## config.mk

```make
export PLATFORM = ihp-sg13g2
export DESIGN_NAME = signed_7seg_scan
export DESIGN_NICKNAME = d
export VERILOG_FILES = /design/src/rtl/seg7_pkg.sv /design/src/rtl/bin2bcd_seq.sv /design/src/rtl/signed_7seg_scan.sv
export SDC_FILE = /design/constraint.sdc
export NUM_CORES = 1
export LEC_CHECK = 0
export ABC_CLOCK_PERIOD_IN_PS = 4050
export BUFFER_PORTS_ARGS = -buffer_cell sg13g2_buf_4
export CAP_MARGIN = 15
export CORE_MARGIN = 20
export CORE_UTILIZATION = 64
export DETAILED_ROUTE_END_ITERATION = 6
export PLACE_DENSITY = 0.87
export SLEW_MARGIN = 0
export SYNTH_ARGS = -nofsm -noshare
export SYNTH_HDL_FRONTEND = slang
export SYNTH_SLANG_ARGS = --single-unit
export TNS_END_PERCENT = 20
```

## constraint.sdc

```tcl
create_clock -name clk -period 4.05 [get_ports clk]
set_clock_uncertainty 0.2 [all_clocks]
set_input_delay 0.81 -clock clk [delete_from_list [all_inputs] [get_ports clk]]
set_output_delay 0.81 -clock clk [all_outputs]
set_load 0.05 [all_outputs]
```

## src/rtl/seg7_pkg.sv

```systemverilog
// Shared constants, FSM states and helpers for the signed seven-segment scan driver.
package seg7_pkg;
  localparam logic [6:0] SEG_0     = 7'h40;
  localparam logic [6:0] SEG_1     = 7'h79;
  localparam logic [6:0] SEG_2     = 7'h24;
  localparam logic [6:0] SEG_3     = 7'h30;
  localparam logic [6:0] SEG_4     = 7'h19;
  localparam logic [6:0] SEG_5     = 7'h12;
  localparam logic [6:0] SEG_6     = 7'h02;
  localparam logic [6:0] SEG_7     = 7'h78;
  localparam logic [6:0] SEG_8     = 7'h00;
  localparam logic [6:0] SEG_9     = 7'h10;
  localparam logic [6:0] SEG_BLANK = 7'h7F;
  localparam logic [6:0] SEG_DASH  = 7'h3F;

  typedef enum logic [1:0] {IDLE, CONVERT, COMMIT} state_t;

  // Largest magnitude that fits in the given number of decimal digits.
  function automatic int unsigned max_disp(input int digits);
    int unsigned r;
    r = 1;
    for (int i = 0; i < digits; i++) r = r * 10;
    return r - 1;
  endfunction

  function automatic logic [6:0] seg_decode(input logic [3:0] d);
    case (d)
      4'd0: return SEG_0;
      4'd1: return SEG_1;
      4'd2: return SEG_2;
      4'd3: return SEG_3;
      4'd4: return SEG_4;
      4'd5: return SEG_5;
      4'd6: return SEG_6;
      4'd7: return SEG_7;
      4'd8: return SEG_8;
      4'd9: return SEG_9;
      default: return SEG_BLANK;
    endcase
  endfunction
endpackage

```

## src/rtl/bin2bcd_seq.sv

```systemverilog
// Sequential double-dabble: one shift/add-3 step per clock after start.
module bin2bcd_seq
  import seg7_pkg::*;
#(
  parameter int WIDTH  = 8,
  parameter int DIGITS = 3
) (
  input  logic                      clk,
  input  logic                      reset,
  input  logic                      start,
  input  logic [WIDTH-1:0]          bin,
  output logic [4*(DIGITS+1)-1:0]   bcd,
  output logic                      done
);
  localparam int BW = 4 * (DIGITS + 1);
  localparam int CW = $clog2(WIDTH + 1);

  logic [WIDTH-1:0] r_bin;
  logic [BW-1:0]    r_bcd;
  logic [BW-1:0]    w_adj;
  logic [CW-1:0]    r_cnt;

  always_comb begin
    w_adj = r_bcd;
    for (int k = 0; k <= DIGITS; k++)
      if (r_bcd[4*k +: 4] >= 4'd5) w_adj[4*k +: 4] = r_bcd[4*k +: 4] + 4'd3;
  end

  always_ff @(posedge clk or posedge reset) begin
    if (reset) begin
      r_bin <= '0;
      r_bcd <= '0;
      r_cnt <= '0;
    end else if (start) begin
      r_bin <= bin;
      r_bcd <= '0;
      r_cnt <= CW'(WIDTH);
    end else if (r_cnt != '0) begin
      r_bin <= {r_bin[WIDTH-2:0], 1'b0};
      r_bcd <= {w_adj[BW-2:0], r_bin[WIDTH-1]};
      r_cnt <= r_cnt - 1'b1;
    end
  end

  assign bcd  = r_bcd;
  // High while the final iteration is pending, so the caller can step its FSM in lockstep.
  assign done = (r_cnt == CW'(1));
endmodule

```

## src/rtl/signed_7seg_scan.sv

```systemverilog
// Signed/unsigned binary to multiplexed active-low seven-segment driver with
// atomic display commit, leading-zero blanking and overflow dashes.
module signed_7seg_scan
  import seg7_pkg::*;
#(
  parameter int WIDTH    = 8,
  parameter int DIGITS   = 3,
  parameter int SCAN_DIV = 1000,
  parameter int BLANK_LZ = 1
) (
  input  logic              clk,
  input  logic              reset,
  input  logic [WIDTH-1:0]  value,
  input  logic              signed_mode,
  input  logic              load,
  output logic              busy,
  output logic              overflow,
  output logic [6:0]        seg_n,
  output logic [DIGITS-1:0] an_n,
  output logic              neg_n
);
  localparam int          BW   = 4 * (DIGITS + 1);
  localparam int unsigned MAXV = max_disp(DIGITS);
  localparam int          PW   = (SCAN_DIV > 1) ? $clog2(SCAN_DIV) : 1;
  localparam int          IW   = (DIGITS > 1) ? $clog2(DIGITS) : 1;

  state_t                 r_state, w_state_nxt;
  logic                   w_accept, w_neg_in, w_done;
  logic [WIDTH-1:0]       w_mag;
  logic [BW-1:0]          w_bcd;
  logic                   r_neg_cap, r_ovf_cap;
  logic [DIGITS-1:0][3:0] r_dig;
  logic                   r_neg, r_ovf;
  logic [PW-1:0]          r_pre;
  logic [IW-1:0]          r_idx;
  logic [DIGITS-1:0]      w_hz;
  logic [6:0]             w_seg, r_seg;
  logic [DIGITS-1:0]      w_an, r_an;
  logic                   r_neg_n;

  assign w_neg_in = signed_mode & value[WIDTH-1];
  assign w_mag    = w_neg_in ? WIDTH'(~value + 1'b1) : value;

  always_ff @(posedge clk or posedge reset) begin
    if (reset) r_state <= IDLE;
    else       r_state <= w_state_nxt;
  end

  always_comb begin
    w_state_nxt = r_state;
    w_accept    = 1'b0;
    case (r_state)
      IDLE:    if (load) begin w_accept = 1'b1; w_state_nxt = CONVERT; end
      CONVERT: if (w_done) w_state_nxt = COMMIT;
      COMMIT:  w_state_nxt = IDLE;
      default: w_state_nxt = IDLE;
    endcase
  end

  bin2bcd_seq #(.WIDTH(WIDTH), .DIGITS(DIGITS)) u_b2b (
    .clk(clk), .reset(reset), .start(w_accept), .bin(w_mag), .bcd(w_bcd), .done(w_done)
  );

  always_ff @(posedge clk or posedge reset) begin
    if (reset) begin
      r_neg_cap <= 1'b0;
      r_ovf_cap <= 1'b0;
      r_dig     <= '0;
      r_neg     <= 1'b0;
      r_ovf     <= 1'b0;
    end else begin
      if (w_accept) begin
        r_neg_cap <= w_neg_in;
        r_ovf_cap <= (32'(w_mag) > MAXV);
      end
      // Single-cycle commit so the scan never sees a partial result.
      if (r_state == COMMIT) begin
        for (int i = 0; i < DIGITS; i++) r_dig[i] <= w_bcd[4*i +: 4];
        r_neg <= r_neg_cap;
        r_ovf <= r_ovf_cap | (w_bcd[BW-1 -: 4] != 4'd0);
      end
    end
  end

  always_ff @(posedge clk or posedge reset) begin
    if (reset) begin
      r_pre <= '0;
      r_idx <= '0;
    end else if (r_pre == PW'(SCAN_DIV - 1)) begin
      r_pre <= '0;
      r_idx <= (r_idx == IW'(DIGITS - 1)) ? '0 : r_idx + 1'b1;
    end else begin
      r_pre <= r_pre + 1'b1;
    end
  end

  // w_hz[i]: digit i and everything above it are zero.
  always_comb begin
    w_hz = '0;
    w_hz[DIGITS-1] = (r_dig[DIGITS-1] == 4'd0);
    for (int i = DIGITS - 2; i >= 0; i--) w_hz[i] = w_hz[i+1] && (r_dig[i] == 4'd0);
  end

  always_comb begin
    w_seg = seg_decode(r_dig[r_idx]);
    if (r_ovf) w_seg = SEG_DASH;
    else if ((BLANK_LZ != 0) && (r_idx != '0) && w_hz[r_idx]) w_seg = SEG_BLANK;
    for (int i = 0; i < DIGITS; i++) w_an[i] = (r_idx != IW'(i));
  end

  always_ff @(posedge clk or posedge reset) begin
    if (reset) begin
      r_seg   <= SEG_BLANK;
      r_an    <= '1;
      r_neg_n <= 1'b1;
    end else begin
      r_seg   <= w_seg;
      r_an    <= w_an;
      r_neg_n <= ~r_neg;
    end
  end

  assign busy     = (r_state != IDLE);
  assign overflow = r_ovf;
  assign seg_n    = r_seg;
  assign an_n     = r_an;
  assign neg_n    = r_neg_n;
endmodule

```

==> results.txt, run 1 <==
Status - complete, but fails checks
Failing checks - max-fanout violations
DR vias - 2603
Slew Limit Headroom - 0.8503
Smallest hold slack - 23.38 ps
Setup bufs post-CTS - 0
Max-fanout violation count - 1
Leakage power - 190.0 nW
Initial Utilization - 0.6657
Most common cell after layout, fill and taps aside - dfrbpq_1
Least-Margin Pin Slew - 375.3 ps
Worst setup margin - 2229 ps
Global-route wire length before repair - 15420 um
Power Dens Cells - 356.1 nW/um2
Worst EP arrival - 810 ps
Routed wl Metal4 - 420 um
Cells after synthesis - 360
DR iter-0 viols - 185
GRT overflow - 0
Ports - 25
GPL Wtd Cong - 0.5039
Area leader, netlist - dfrbpq_1
Final Cycle Share - 0.4495
Synth Warn # - 1
CORE AREA - 9253 um2
Syn_nets - 372
Drt pass-1 iters - 4
Type of the tightest min-delay check - flip-flop to flip-flop
Final min period - 1821 ps
Distinct cells, synth - 30
CTS Sinks - 68
CTS buffer count - 17
Initial antenna violation count - 0
Net total in the final layout - 426
CTS root buf - buf_4
Reg clk slew, reported paths - 30 ps
Worst Setup Path Type - flip-flop to output port
Die area - 19070 um2
RSZ-0062 raised after global routing - false
Slew Viols, Final - 0
DRT Metal2 WL - 4976 um
DRC viols - 0
Gates resized, CTS repair - 0
Number of synthesized register bits - 68
Most frequent cells in the layout - dfrbpq_1 (68), nand2_1 (43), o21ai_1 (39)
Hold Buf Count CTS - 0
Mapped Area - 6160 um2
DR WL Metal3 - 3769 um
Post-DRT Antenna Nets - 0
Worst Path Required - 3040 ps
Setup_tns - 0 ps
Hpwl dp - 6698 um
Insertion delay to the later sink of the worst-skew pair - 330 ps
Vias in the first global route - 2599
Worst setup SP type - flip-flop
All-Layer GR Usage - 0.06999
Sw Ratio - 0.2716
Top sig layer - Metal4
Post-synth top area share - 0.5408
Final Hold Vio Count - 0
Combinational power share - 0.263
Sequential-to-total area share from yosys stat - 0.5408
Final setup violation count - 0
Crit end category - output port
Seq pwr share - 0.539
Diode count - 0
Row count - 25
Overall power - 2.478 mW
Clock power frac - 0.198
# port buffers - 24
WL per Instance - 21.62 um
H-tree depth - 4
Pin count of the biggest net entering global routing - 17
Routed wire length - 9166 um
Top cells by area, synth - dfrbpq_1 (54%), o21ai_1 (5.7%), nand2_1 (5.1%)
Max cap viols - 0
Worst Path Max Fanout - 5
Die X - 138.1 um
Pre-CTS setup slack - 2010 ps
Die height - 138.1 um
N_taps - 0
CTS tree - done
Mean Syn Cell Area - 17.11 um2
CTS max path bufs - 2
P_sw - 0.6729 mW
Int Pwr - 1.805 mW
Share of cells above drive strength 1 - 0.1085
Area delta synth->final - 12.96%
Max Clk Rate - 549.3 MHz
Peak VDD IR - 3.805 mV
Vias per cell - 6.139
[synthesized netlist by cell type]
master / count
a21oi_1: 22
a21oi_2: 1
a22oi_1: 10
and2_1: 11
and3_1: 1
and4_1: 1
buf_1: 8
buf_16: 1
buf_2: 2
buf_4: 4
buf_8: 1
dfrbpq_1: 68
inv_1: 25
mux2_1: 17
nand2_1: 43
nand2b_1: 8
nand3_1: 9
nand4_1: 4
nor2_1: 38
nor2b_1: 6
nor2b_2: 1
nor3_1: 10
nor3_2: 1
nor4_1: 2
nor4_2: 2
o21ai_1: 39
or2_1: 2
or4_1: 2
xnor2_1: 11
xor2_1: 10
[routing by layer]
metal   track usage  vias up
Metal1            -     1380
Metal4            0        0
Metal3       0.1007       77
Metal5            0        -
Metal2       0.1909     1146
[cells by family after synthesis]
| logic type | after synthesis | share of synthesized area |
|---|---|---|
| buffers and inverters | 41 | 0.05508 |
| XOR/XNOR | 21 | 0.04949 |
| AND/OR/NAND/NOR | 141 | 0.1947 |
| AO/OA/AOI/OAI | 72 | 0.1098 |
| multiplexers | 17 | 0.05008 |
| flip-flops | 68 | 0.5408 |
[worst paths after layout]
kind                            start  cells past startpoint  slack [ps]             to
setup / recovery           r_state[0]                      3        2230           busy
hold / removal                  r_neg                      0          20          neg_n
setup reg to reg             r_idx[1]                      6        2500       seg_n[5]
hold reg to reg                 r_neg                      0          20          neg_n
max in group asynchronous       reset                      5        2340  u_b2b.bcd[12]
min in group asynchronous       reset                      2         620       r_pre[7]
[metrics by stage]
step | utilization | instances | cell area (um2)
after floorplan | - | 360 | 6160
after global placement | 0.7025 | 395 | 6501
after detailed placement | 0.7025 | 395 | 6501
after CTS | 0.7520 | 424 | 6958
after global routing | 0.7520 | 424 | 6958
final | 0.7520 | 424 | 6958
[state kept, by name, indices dropped and copies added (netlist names)]
signal       cells
u_b2b.r_cnt      4
neg_n            1
u_b2b.bcd       16
overflow         1
r_dig           12
r_idx            2
r_state          2
r_neg            1
an_n             3
u_b2b.r_bin      8
seg_n            7
r_pre           10
r_neg_cap        1
[final cells by class]
| class | count | area (um2) |
|---|---|---|
| Clock buffer | 17 | 391.9 |
| Clock inverter | 12 | 65.32 |
| Fill cell | 393 | 2295 |
| Inverter | 25 | 136.1 |
| Multi-Input combinational cell | 251 | 2489 |
| Sequential cell | 68 | 3331 |
| Timing Repair Buffer | 51 | 544.3 |
[power by group through the flow]
stage	Combinational, mW	Sequential (mW)	Clock [mW]
3_5_place_dp	0.646	1.34	0
5_1_grt	0.720	1.36	0.529
6_report	0.651	1.34	0.491
4_1_cts	0.655	1.34	0.499
3_3_place_gp	0.618	1.34	0
2_1_floorplan	0.503	1.32	0
[worst max-delay path: stages (launching register included)]
cell and delay (ps):
dfrbpq_1 210, nor2_1 120, inv_1 50, buf_4 110
Note: power is estimated with default switching activity, not from simulation.
==> inputs of run 2 (changes only) <==
ABC_AREA = 1   (was unset)
ABC_CLOCK_PERIOD_IN_PS = 1800   (was 4050)
CORE_UTILIZATION = 59   (was 64)
PLACE_DENSITY = 0.81   (was 0.87)
clock period = 1.8 ns   (was 4.05 ns; I/O delays follow)
==> run 2 against run 1 <==
  * The run still ends with max-fanout violations unresolved
  * Register-to-register slack got worse by 2100 ps
  * Non-clock buffer count down 2
  * Routed wire length barely moved
  * Critical path depth grew 4
  * Combinational power grew 100%
  * Clock-buffer cell count stayed put
  * Flip-flop and latch count unchanged
  * Highest routed layer unchanged
==> results.txt, run 2 <==
Syn_nets - 389
CTS root buf - buf_4
All-Layer GR Usage - 0.06837
Max FFs per register - 16
DR iter-0 viols - 162
Distinct cells, synth - 28
H-tree depth - 4
DR WL Metal3 - 3816 um
Top-count cell post-synth - dfrbpq_1
N_taps - 0
Worst setup SP type - flip-flop
Final Cycle Share - 0.7783
P_sw - 1.445 mW
Final min period - 1401 ps
CTS Sinks - 68
Routed wl Metal4 - 328 um
Max cap viols - 0
Worst R2R Path Depth - 7
Area leader, netlist - dfrbpq_1
WL per Instance - 20.50 um
Slew Limit Headroom - 0.9072
Routed wire length - 9163 um
Final setup violation count - 0
Smallest hold slack - 6.735 ps
Setup_tns - 0 ps
Failing checks - max-fanout violations
Post-Route Utilization - 0.7237
Diode count - 0
Sequential-to-total area share from yosys stat - 0.5644
Number of synthesized register bits - 68
Crit end category - flip-flop
Die height - 140.0 um
Vias in the first global route - 2600
Int Pwr - 3.937 mW
Setup bufs post-CTS - 0
Reg-to-Reg Start - r_idx[0]
Reg clk slew, reported paths - 30 ps
Slew Viols, Final - 0
Seq pwr share - 0.548
Clock power frac - 0.206
Power Dens Cells - 788.2 nW/um2
Vias per cell - 5.848
Worst Setup Path Type - flip-flop to flip-flop
Setup crit start - r_idx[0]
Mapped Area - 5902 um2
RSZ-0062 raised after global routing - false
Drt pass-1 iters - 4
Cells after synthesis - 377
Placed cell area - 6370 um2
Global-route wire length before repair - 15120 um
Initial antenna violation count - 0
Combinational power share - 0.247
Ports - 25
Multi-input logic area - 2161 um2
Peak VDD IR - 6.319 mV
Leakage power - 200.8 nW
Gates resized, CTS repair - 0
Status - complete, but fails checks
Pin count of the biggest net entering global routing - 17
Initial Utilization - 0.6256
Hpwl dp - 7019 um
Top cells by area, synth - dfrbpq_1 (56%), nand2_1 (6.9%), inv_1 (5.4%)
Die area - 19610 um2
Most used DFF post-synth - dfrbpq_1
Hold Buf Count CTS - 0
# port buffers - 24
Top cells by count, synth - dfrbpq_1 (68), inv_1 (59), nand2_1 (56), nor2_1 (35), o21ai_1 (35)
GRT overflow - 0
CTS tree - done
Die X - 140.0 um
R2R Setup Slk - 400 ps
Post-DRT Antenna Nets - 0
Insertion delay to the later sink of the worst-skew pair - 330 ps
Worst EP arrival - 1410 ps
Area delta synth->final - 15.68%
DRT Metal2 WL - 5017 um
Max Clk Rate - 713.8 MHz
GPL Wtd Cong - 0.4962
Sw Ratio - 0.2684
DR vias - 2614
Worst Path Max Fanout - 7
CORE AREA - 9435 um2
Row count - 25
Final Hold Vio Count - 0
Share of cells above drive strength 1 - 0.1387
CTS buffer count - 17
Max-fanout violation count - 1
Least-Margin Pin Slew - 232.7 ps
Last element of the critical path - seg_n[6]
Filler cells - 450
Worst Path Required - 1810 ps
Most common cell after layout, fill and taps aside - inv_1
Most frequent cells in the layout - inv_1 (70), dfrbpq_1 (68), nand2_1 (56)
Net total in the final layout - 449
Synth Warn # - 1
Mean Syn Cell Area - 15.66 um2
DRC viols - 0
Type of the tightest min-delay check - flip-flop to flip-flop
CTS max path bufs - 2
Register area - 3331 um2
Post-synth top area share - 0.5644
Critical R2R Capture - seg_n[6]
Fin area - 6828 um2
==> run 2: worst max-delay path, stage by stage, from the launching register on <==
cell,delay [ps]
dfrbpq_1,290
nor2_2,120
nand2_1,50
nand3_1,220
nor2b_1,170
nand2b_1,110
nand2_1,50
nand2_1,60
==> run 2: power by group through the flow <==
stage	Combinational, mW	Sequential [mW]	Clock, mW
2_1_floorplan	0.968	2.92	0
3_3_place_gp	1.28	2.95	0
3_5_place_dp	1.32	2.97	0
4_1_cts	1.33	2.95	1.13
5_1_grt	1.48	2.98	1.19
6_report	1.33	2.95	1.11
==> run 2: area by class of cell <==
cell class	instances	area share
clock inverter	12	0.009567
inverter	61	0.04996
sequential	68	0.4879
timing repair buffer	49	0.07866
multi-input combinational	240	0.3165
clock buffer	17	0.05740
==> run 2: kinds of logic after synthesis <==
logic type             Yosys count  synth area share
AND/OR/NAND/NOR                156            0.2204
AO/OA/AOI/OAI                   74            0.1198
buffers and inverters           69           0.06948
flip-flops                      68            0.5644
XOR/XNOR                         8           0.01968
multiplexers                     2          0.006149
==> run 2: how the worst min path moves through the flow <==
stage	start	endpoint	slack, ps	cells past startpoint
final	r_neg	neg_n	7	0
after global routing	value[0]	u_b2b.r_bin[0]	10	3
after CTS	r_neg	neg_n	7	0
after detailed placement	r_neg	neg_n	-2	0
after global placement	r_neg	neg_n	-0.4	0
after floorplan	r_neg	neg_n	-7	0
==> run 2: routing by layer <==
layer | GRT usage | vias to the layer above | part of all wire
Metal5 | 0 | - | 0
Metal4 | 0 | 0 | 0.036
Metal3 | 0.1022 | 68 | 0.42
Metal2 | 0.1812 | 1142 | 0.55
Metal1 | - | 1404 | -
==> run 2: metrics by stage <==
step                      worst slack [ps]  std cells  power (mW)
after floorplan                      442.7        377       3.886
after global placement               329.8        418       4.228
after detailed placement             286.4        418       4.285
after CTS                            405.8        447       5.404
after global routing                 257.3        447       5.652
final                                399.0        447       5.382
==> inputs of run 3 (changes only) <==
ABC_CLOCK_PERIOD_IN_PS = 1200   (was 1800)
CORE_UTILIZATION = 53   (was 59)
PLACE_DENSITY = 0.77   (was 0.81)
clock period = 1.2 ns   (was 1.8 ns; I/O delays follow)
==> run 3 against run 2 <==
  * The run ends with max-fanout violations, negative setup slack unresolved
  * Flip-flop and latch count did not move
  * Die area rose by 8.0%
  * First-iteration DRC count fell by 29%
  * Hold slack improved by 2.6 ps
  * Sequential share of layout area fell by 3.6 points
  * Non-clock buffer count rose by 46
  * Combinational power rose by 75%
  * Utilization fell by 3.4 points
  * Global-route usage fell by 0.54 points
  * Power rose by 56%
  * Critical path depth rose by 2
  * Sequential power rose by 50%
  * Critical path type unchanged
==> results.txt, run 3 (synthesized netlist as in run 2, its figures left out) <==
N_taps - 0
Reg clk slew, reported paths - 30 ps
Routed wire length - 9447 um
P_sw - 2.245 mW
Hpwl dp - 6876 um
Setup_tns - -242.4 ps
Type of the tightest min-delay check - flip-flop to flip-flop
Drt pass-1 iters - 4
Row count - 27
H-tree depth - 4
CTS max path bufs - 2
Diode count - 0
Least-Margin Pin Slew - 230.7 ps
Status - complete, but fails checks
Max-fanout violation count - 1
Pin count of the biggest net entering global routing - 17
# port buffers - 24
Peak VDD IR - 13.16 mV
Hold path start - r_neg
DR vias - 2695
Die area - 21180 um2
Seq pwr share - 0.525
Most frequent cells in the layout - inv_1 (65), dfrbpq_1 (62), nand2_1 (52)
WL per Instance - 19.16 um
Worst Path Required - 1220 ps
Initial Utilization - 0.5501
Final setup violation count - 7
Insertion delay to the later sink of the worst-skew pair - 330 ps
Leakage power - 257.0 nW
Failing checks - max-fanout violations, negative setup slack
DR iter-0 viols - 115
Final Hold Vio Count - 0
Int Pwr - 6.160 mW
Worst EP arrival - 1290 ps
Filler cells - 522
Combinational power share - 0.277
Reg-to-Reg Start - r_idx[1]
Final Cycle Share - 1.065
Most common cell after layout, fill and taps aside - inv_1
Worst Path Max Fanout - 6
Vias per cell - 5.467
Die height - 145.5 um
GRT overflow - 0
Area delta synth->final - 25.33%
Worst Setup Path Type - flip-flop to flip-flop
Power Dens Cells - 1136 nW/um2
Max cap viols - 0
Worst setup margin - -77.63 ps
Sw Ratio - 0.2671
Slowest stage cell on the critical path - dfrbpq_2
Crit path cell chain - nor2_2 -> buf_1 -> nand2_1 -> nand3_1 -> buf_2 -> nor2_2 -> nand3_1 -> nand2_2 -> nor2b_1
Pre-CTS setup slack - -83.96 ps
Die X - 145.5 um
GPL Wtd Cong - 0.5007
CTS Sinks - 68
DRC viols - 0
Ports - 25
Global-route wire length before repair - 15440 um
Slew Viols, Final - 0
CTS root buf - buf_4
Biggest cell delay along the critical path - 220 ps
Initial antenna violation count - 0
Clock power frac - 0.198
Crit end category - flip-flop
Net total in the final layout - 495
Post-DRT Antenna Nets - 0
RSZ-0062 raised after global routing - true
Vias in the first global route - 2685
CTS buffer count - 17
All-Layer GR Usage - 0.06296
Max Clk Rate - 782.7 MHz
Final min period - 1278 ps
Setup crit start - r_idx[1]
CORE AREA - 10730 um2
Share of cells above drive strength 1 - 0.1866
CTS tree - done
Worst setup SP type - flip-flop
Max FFs per register - 16
Slew Limit Headroom - 0.9080
run 3: repair_timing:
action,CTS,global route
hold buffers,8,0
pin swaps,4,9
hold endpoints to repair,7,0
setup buffers,4,7
gates resized for setup,9,17
setup endpoints to repair,8,41
run 3: path summary, 6_finish.rpt:
path	cells after the start	slack [ps]	endpoint
setup reg to reg	9	-80	seg_n[3]
min in group asynchronous	3	20	r_dig[3]
max in group asynchronous	4	570	u_b2b.r_bin[2]
setup / recovery	9	-80	seg_n[3]
hold / removal	0	9	neg_n
hold reg to reg	0	9	neg_n
run 3: routing by layer:
layer	global-route usage	share of wire	vias up	wire length, um
Metal4	0	0.016	0	155
Metal3	0.09210	0.40	31	3784
Metal1	-	-	1501	-
Metal5	0	0	-	0
Metal2	0.1695	0.58	1163	5508
run 3: worst max-delay path: cells and delay by family, from the launching register on:
kind | cells | cell delay [ps]
simple gates | 7 | 530
flops | 1 | 220
buf+inv | 2 | 220
run 3: per-stage QoR:
stage          total power, mW    util  cell area (um2)  cells  hold WS, ps
3_3_place_gp             6.501  0.6183             6633    445        1.884
4_1_cts                  8.328  0.6782             7276    486        8.728
6_report                 8.405  0.6895             7397    493        9.288
2_1_floorplan            5.828       -             5908    377       -7.243
3_5_place_dp             6.584  0.6183             6633    445        1.723
5_1_grt                  8.837  0.6895             7397    493        1.685
run 3: cell type report:
class                           count  area (um2)  share of cell area
Inverter                           61       353.8             0.04783
Timing Repair Buffer               95        1058              0.1430
Sequential cell                    68        3342              0.4518
Clock buffer                       17       391.9             0.05298
Clock inverter                     12       65.32            0.008830
Multi-Input combinational cell    240        2186              0.2956
run 3: power groups by stage:
| stage | sequential, mW | combinational [mW] | clock, mW |
|---|---|---|---|
| final | 4.42 | 2.33 | 1.66 |
| after global routing | 4.47 | 2.58 | 1.78 |
| after CTS | 4.41 | 2.22 | 1.69 |
| after detailed placement | 4.43 | 2.15 | 0 |
| after global placement | 4.41 | 2.09 | 0 |
| after floorplan | 4.38 | 1.45 | 0 |
